File: src/rtl/counter_pkg.sv
// Shared constants for the programmable up/down event counter.
package counter_pkg;

  localparam logic DIR_UP    = 1'b0;
  localparam logic DIR_DN    = 1'b1;
  localparam logic MODE_WRAP = 1'b0;
  localparam logic MODE_SAT  = 1'b1;

endpackage : counter_pkg

File: src/rtl/counter_prescaler.sv
// Step prescaler: emits one step strobe per (i_presc+1) enabled cycles.
module counter_prescaler #(
  parameter int PRESC_W = 4
) (
  input  logic               clk,
  input  logic               reset,
  input  logic               enable,
  input  logic               clear,
  input  logic [PRESC_W-1:0] i_presc,
  output logic               step
);

  logic [PRESC_W-1:0] phase_q;

  // >= rather than == so lowering i_presc below the current phase
  // steps on the next enable instead of running the phase around.
  assign step = enable && (phase_q >= i_presc);

  // NOTE: sequential state uses non-blocking assignments so every register
  // samples pre-edge values regardless of block ordering.
  always_ff @(posedge clk) begin
    if (reset) begin
      phase_q <= '0;
    end else if (clear) begin
      phase_q <= '0;
    end else if (enable) begin
      phase_q <= step ? '0 : phase_q + 1'b1;
    end
  end

endmodule : counter_prescaler

File: src/rtl/counter_prog_updown.sv
// Programmable up/down counter with terminal value, wrap/saturate mode,
// synchronous load, step prescaler, terminal tick and sticky overflow flag.
module counter_prog_updown
  import counter_pkg::*;
#(
  parameter int                 WIDTH     = 8,
  parameter int                 PRESC_W   = 4,
  parameter logic [WIDTH-1:0]   RESET_VAL = '0
) (
  input  logic               clk,
  input  logic               reset,
  input  logic               i_clk_en,
  input  logic               i_count_valid,
  input  logic               i_dir,
  input  logic               i_mode,
  input  logic               i_load,
  input  logic [WIDTH-1:0]   i_load_val,
  input  logic [WIDTH-1:0]   i_max,
  input  logic [PRESC_W-1:0] i_presc,
  input  logic               i_clr_ovf,
  output logic [WIDTH-1:0]   o_count,
  output logic               o_count_end,
  output logic               o_tick,
  output logic               o_ovf
);

  logic [WIDTH-1:0] count_q;
  logic [WIDTH-1:0] count_nxt;
  logic             tick_q;
  logic             ovf_q;
  logic             load;
  logic             qual_valid;
  logic             step;
  logic             terminal;

  assign load       = i_clk_en && i_load;
  assign qual_valid = i_clk_en && i_count_valid && !i_load;

  counter_prescaler #(
    .PRESC_W (PRESC_W)
  ) u_presc (
    .clk     (clk),
    .reset   (reset),
    .enable  (qual_valid),
    .clear   (load),
    .i_presc (i_presc),
    .step    (step)
  );

  assign o_count_end = (i_dir == DIR_UP) ? (count_q >= i_max) : (count_q == '0);
  assign terminal    = step && o_count_end;

  // NOTE: count_nxt is defaulted before any branch so the block stays
  // purely combinational and no latch is inferred.
  always_comb begin
    count_nxt = count_q;
    if (load) begin
      count_nxt = i_load_val;
    end else if (step) begin
      if (i_dir == DIR_UP) begin
        if (count_q < i_max) count_nxt = count_q + 1'b1;
        else                 count_nxt = (i_mode == MODE_SAT) ? i_max : '0;
      end else begin
        if (count_q != '0)   count_nxt = count_q - 1'b1;
        else                 count_nxt = (i_mode == MODE_WRAP) ? i_max : '0;
      end
    end
  end

  always_ff @(posedge clk) begin
    if (reset) begin
      count_q <= RESET_VAL;
      tick_q  <= 1'b0;
      ovf_q   <= 1'b0;
    end else begin
      // terminal already carries i_clk_en, so the tick drops when gated off
      tick_q <= terminal;
      if (i_clk_en) count_q <= count_nxt;
      if (terminal)                     ovf_q <= 1'b1;
      else if (i_clk_en && i_clr_ovf)   ovf_q <= 1'b0;
    end
  end

  assign o_count = count_q;
  assign o_tick  = tick_q;
  assign o_ovf   = ovf_q;

endmodule : counter_prog_updown
File: config.mk
export PLATFORM = ihp-sg13g2
export DESIGN_NAME = counter_prog_updown
export DESIGN_NICKNAME = d
export VERILOG_FILES = /design/src/rtl/counter_pkg.sv /design/src/rtl/counter_prescaler.sv /design/src/rtl/counter_prog_updown.sv
export SDC_FILE = /design/constraint.sdc
export NUM_CORES = 1
export LEC_CHECK = 0
export BUFFER_PORTS_ARGS = -buffer_cell sg13g2_buf_4
export CORE_MARGIN = 20
export CORE_UTILIZATION = 27
export DETAILED_ROUTE_END_ITERATION = 16
export PLACE_DENSITY = 0.44
export SYNTH_ARGS = -nofsm -noshare
export SYNTH_HDL_FRONTEND = slang
export SYNTH_HIERARCHICAL = 1
export SYNTH_SLANG_ARGS = --single-unit
File: constraint.sdc
create_clock -name clk -period 1.4 [get_ports clk]
set_input_delay 0.07 -clock clk [delete_from_list [all_inputs] [get_ports clk]]
set_output_delay 0.07 -clock clk [all_outputs]
set_load 0.005 [all_outputs]
# Word level (Yosys, flattened, before mapping)
# Index checks and enable logic that the tools add are counted.
[totals] register_bits=14 latchBits=0 ram_bits=0 rom_bits=0 in_bits=28 out_inout_bits=11 word_cells=34 n_memories=0
[op_classes] add_sub_neg=3 multipliers=0 div=0 n_lt_le_gt_ge=3 n_eq_ne=0 shift=0 muxes=11 n_bitwise=0 reduce_logical=13
[ops] cell="$mux 8" count=7
[ops] cell="$add 8x1->8 const B" count=1
[ops] cell="$ge 8x8->1" count=1
[ops] cell="$logic_not 8->1" count=1
[ops] cell="$lt 8x8->1" count=1
[ops] cell="$reduce_bool 8->1" count=1
[ops] cell="$sub 8x1->8 const B" count=1
[ops] cell="$logic_and 1x1->1" count=6
[ops] cell="$add 4x1->4 const B" count=1
[ops] cell="$ge 4x4->1" count=1
[ops] cell="$mux 4" count=1
[ops] cell="$reduce_bool 2->1" count=2
[ops] cell="$mux 1" count=3
[ops] cell="$reduce_and 2->1" count=1
[ops] cell="$reduce_or 2->1" count=1
[ops] cell="$logic_not 1->1" count=1

# Depth between registers and ports, before layout
[logic_depth] ltp_word=5 mapped_depth=12 mapped_depth_nobuf=11

# Hierarchy
# Netlist, hierarchy kept.
[modules_own_cells] mod="counter_prog_updown" instances=1 cells_each=178 area_each_um2=2182.5 seq_area_each_um2=489.9
[modules_own_cells] mod="counter_prescaler" instances=1 cells_each=33 area_each_um2=493.5 seq_area_each_um2=196.0

# Least setup slack after synthesis
# No wires, ideal clock.
[synth_path] kind="input to register" startpoint="in i_clk_en" endpoint="reg count_q[3], in the netlist o_count[3]" setup_ns=0.128 arrival_time_ns=1.319 t_required_ns=1.272 path_slack_ns=-0.047 stages=11 path_buffers=1 cell_sequence="inv_1 nor2_1 and2_1 and2_1 and2_1 o21ai_1 buf_1 a221oi_1 and4_1 a22oi_1 o21ai_1"
[synth_between] elab_chain_len=5 elab_cells_between_ends=7 classes_between="1 x mux; 6 x reduce/logical"
[synth_lines] element="from (decl)" line="counter_prog_updown.sv:12" rtl="input logic i_clk_en,"
[synth_lines] element="$logic_and 1x1->1 (2 in series)" line="counter_prog_updown.sv:37" rtl="assign qual_valid = i_clk_en && i_count_valid && !i_load;"
[synth_lines] element="via qual_valid" line="counter_prog_updown.sv:32" rtl="logic qual_valid;"
[synth_lines] element="$logic_and 1x1->1" line="counter_prescaler.sv:17" rtl="assign step = enable && (phase_q >= i_presc);"
[synth_lines] element="via step" line="counter_prog_updown.sv:33" rtl="logic step;"
[synth_lines] element="$reduce_bool 2->1 (no line)"
[synth_lines] element="$reduce_and 2->1 (no line)"
[synth_lines] element="to (signal assigned)" line="counter_prog_updown.sv:78" rtl="if (i_clk_en) count_q <= count_nxt;"
[synth_lines] element="to (decl)" line="counter_prog_updown.sv:27" rtl="logic [WIDTH-1:0] count_q;"
# The timed path passes the listed nets, and every way through them passes these cells.
# A chain may end at the register's enable or synchronous reset.

# Final worst setup path
[layout_path] startpoint="reg u_presc.phase_q[1]" endpoint="reg count_q[3], in the netlist o_count[3]"
[layout_between] elab_chain_len=4
[layout_lines] element="from (decl)" line="counter_prescaler.sv:13" rtl="logic [PRESC_W-1:0] phase_q;"
[layout_lines] element="from (signal assigned)" line="counter_prescaler.sv:27" rtl="phase_q <= step ? '0 : phase_q + 1'b1;"
[layout_lines] element="$ge 4x4->1" line="counter_prescaler.sv:17"
[layout_lines] element="$logic_and 1x1->1" line="counter_prescaler.sv:17"
[layout_lines] element="via step" line="counter_prog_updown.sv:33"
[layout_lines] element="$reduce_bool 2->1 (no line)"
[layout_lines] element="$reduce_and 2->1 (no line)"
# The timed path passes the listed nets, and every way through them passes these cells.

==> run metrics <==
largest fanout on the critical path=3; reg-to-reg startpoint=u_presc/phase_q[1]; area delta synth->final=33.1%; max-fanout violation count=0; yosys warns=4; combinational power share=25.9%; RSZ-0062 raised after global routing=yes; failing checks=negative setup slack; hpwl dp=5810 um; Syn Inst Count=211; reg-to-reg slack, setup=-0.02 ns; CP Class=reg -> reg; HP Start=reset; Overflow after GRT=0; switching power total=0.000242 W; worst hold path class=in -> reg; fin nets=323; clk root buf=buf_4; maximum VDD drop=3.11 mV; R2R Path End=o_count[3]; register area share after synthesis=25.6%; max-slew violations=0; core area=9390 um^2; Post-CTS Hold Buffers=0; All-Layer GR Usage=4.92%; die width=140 um; syn_area_per_cell=12.7 um^2; Final Skew=0.00882 ns; Buffers on Ports=38; CP startpoint kind=flop; WHS Path Cells=4; CTS tree=done; FF+latch count, synth=14; CP required=1.46 ns; share of cells above drive strength 1=19.5%; clock period minus worst slack=1.42 ns; worst slew pin tran=0.244 ns; Max transition margin=90.3%; io pins=39; H-tree depth=1; Detail Route Metal4 WL=13 um; Critical Path End Type=flop; first-pass GRT wire length=10900 um; top_reg_cell synth=dfrbpq_1; post-route antenna net violation count=0; Lkg Pwr=375 nW; CTS Sinks=14; diodes inserted=0; die footprint=19500 um^2; dpl cell area=3450 um^2; DR WL Metal3=3510 um; Via density=5.67; sequential share of power=56.0%; Clk pwr share=18.1%; routed len/inst=23.8 um; CTS Buf Count=3; clk buf depth=2; Power Density=283 nW/um^2; Yosys cell types=33; R2R cell count=9; Min-Delay Endpoint=o_count[4]; worst hold slack=0.130 ns; design area=3560 um^2; Initial Utilization=28.5%; status=finished, violations left; Core Util, Final=37.9%; Sw Share=24.0%; area of the mapped netlist=2680 um^2; chip height=140 um; iteration-0 DRC count of the detailed router=67; initial antenna violation count=0; Final Hold Fails=0; endpoints failing setup=1; tap cells=0; total routed wirelength=6980 um; largest net degree at the start of global routing=9; routed length on Metal2=3450 um; CP arrival=1.47 ns; internal power=0.000766 W; Core Rows=25; Fmax achieved=0.707 GHz; vias in the first global route=1785; Setup WS post-layout=-0.0151 ns; crit share post-route=101%; via count=1660; Worst-path clk slew=0.06 ns; max_cap viols=0; Pre-antenna DRT Iters=4; clock latency on the worst-skew pair=0.19 ns; routability cong.=0.490; drc violations=0; post-route setup TNS=-0.0151 ns
## worst max path at each step
stage / from / end / depth (start not counted)
after floorplan: u_presc/phase_q[0] / o_count[3] / 10
after global placement: i_presc[1] / o_count[0] / 12
after detailed placement: u_presc/phase_q[1] / o_count[0] / 11
after CTS: u_presc/phase_q[1] / o_count[0] / 11
after global routing: u_presc/phase_q[1] / o_count[3] / 9
final: u_presc/phase_q[1] / o_count[3] / 9
## area by class of cell
type / instances / area (um^2)
Clock buffer: 3 / 43.5
Fill cell: 648 / 5830
Inverter: 17 / 92.5
Multi-Input combinational cell: 166 / 1740
Sequential cell: 14 / 693
Tie cell: 14 / 102
Timing Repair Buffer: 79 / 891
## what timing repair did
| action | CTS | global route |
|---|---|---|
| endpoints found under the setup margin | 3 | 9 |
| pin swaps | 4 | 11 |
| resized for setup | 0 | 9 |
| setup buffers | 2 | 2 |
## cell usage in the layout (no fill, tap or decap), drive strengths merged
cell,Yosys,final
a21o,4,4
a21oi,19,19
a221oi,13,13
a22oi,5,5
and2,8,8
and3,2,2
and4,3,3
buf,12,82
dfrbpq,14,14
inv,17,17
mux2,4,4
nand2,17,17
nand2b,15,15
nand3,12,12
nand3b,2,2
nand4,1,1
nor2,7,7
nor2b,9,9
nor3,6,6
nor4,2,2
o21ai,19,19
or2,4,4
or3,1,1
or4,2,2
tiehi,2,14
xnor2,9,9
xor2,2,2
## flip-flops by register name, summed over array words and instances, names as in the netlist
register,cells
o_count,8
o_ovf,1
o_tick,1
u_presc/phase_q,4
## cells in the mapped netlist (all sizes together), types with 5 or more instances
cell,number,area share [%]
a21oi,19,6.4
a221oi,13,7.1
a22oi,5,2.0
and2,8,2.7
buf,12,6.0
dfrbpq,14,26
inv,17,3.5
nand2,17,4.6
nand2b,15,5.3
nand3,12,4.1
nor2,7,1.9
nor2b,9,3.1
nor3,6,2.0
o21ai,19,6.4
xnor2,9,4.9
## worst max-delay path: stages, from the launching register on
cell	delay, ns
dfrbpq_2	0.20
nor2b_2	0.03
o21ai_1	0.10
a21o_1	0.14
and2_2	0.11
o21ai_1	0.11
a221oi_1	0.25
buf_1	0.14
nand3_1	0.08
o21ai_1	0.12
## logic make-up after synthesis
group | count (synthesis) | share of synthesized area (%)
buffers and inverters | 29 | 9.49
other | 2 | 0.542
XOR/XNOR | 11 | 5.97
AND/OR/NAND/NOR | 91 | 31.8
flip-flops | 14 | 25.6
AO/OA/AOI/OAI | 60 | 23.9
multiplexers | 4 | 2.71
## routing by layer
layer / GRT usage [%] / share of wire, % / up-vias
Metal1: - / - / 907
Metal2: 11.1 / 49 / 745
Metal3: 8.83 / 50 / 8
Metal4: 0 / 0.19 / 0
Metal5: 0 / 0 / -
## power groups by stage
stage / combinational [W] / clock (W) / sequential, W
CTS: 0.000258 / 0.000190 / 0.000562
global route: 0.000291 / 0.000209 / 0.000564
finish: 0.000261 / 0.000183 / 0.000564
detailed placement: 0.000255 / 0 / 0.000572
floorplan: 0.000146 / 0 / 0.000568
global placement: 0.000259 / 0 / 0.000572
## metrics by stage
step / setup WS [ns] / power, W / instances
6_report: -0.0151 / 0.00101 / 293
5_1_grt: -0.115 / 0.00106 / 293
4_1_cts: -0.0244 / 0.00101 / 291
3_5_place_dp: -0.0352 / 0.000827 / 286
3_3_place_gp: -0.00996 / 0.000831 / 286
2_1_floorplan: 0.00903 / 0.000714 / 223
Power figures use the tool's default switching activity.
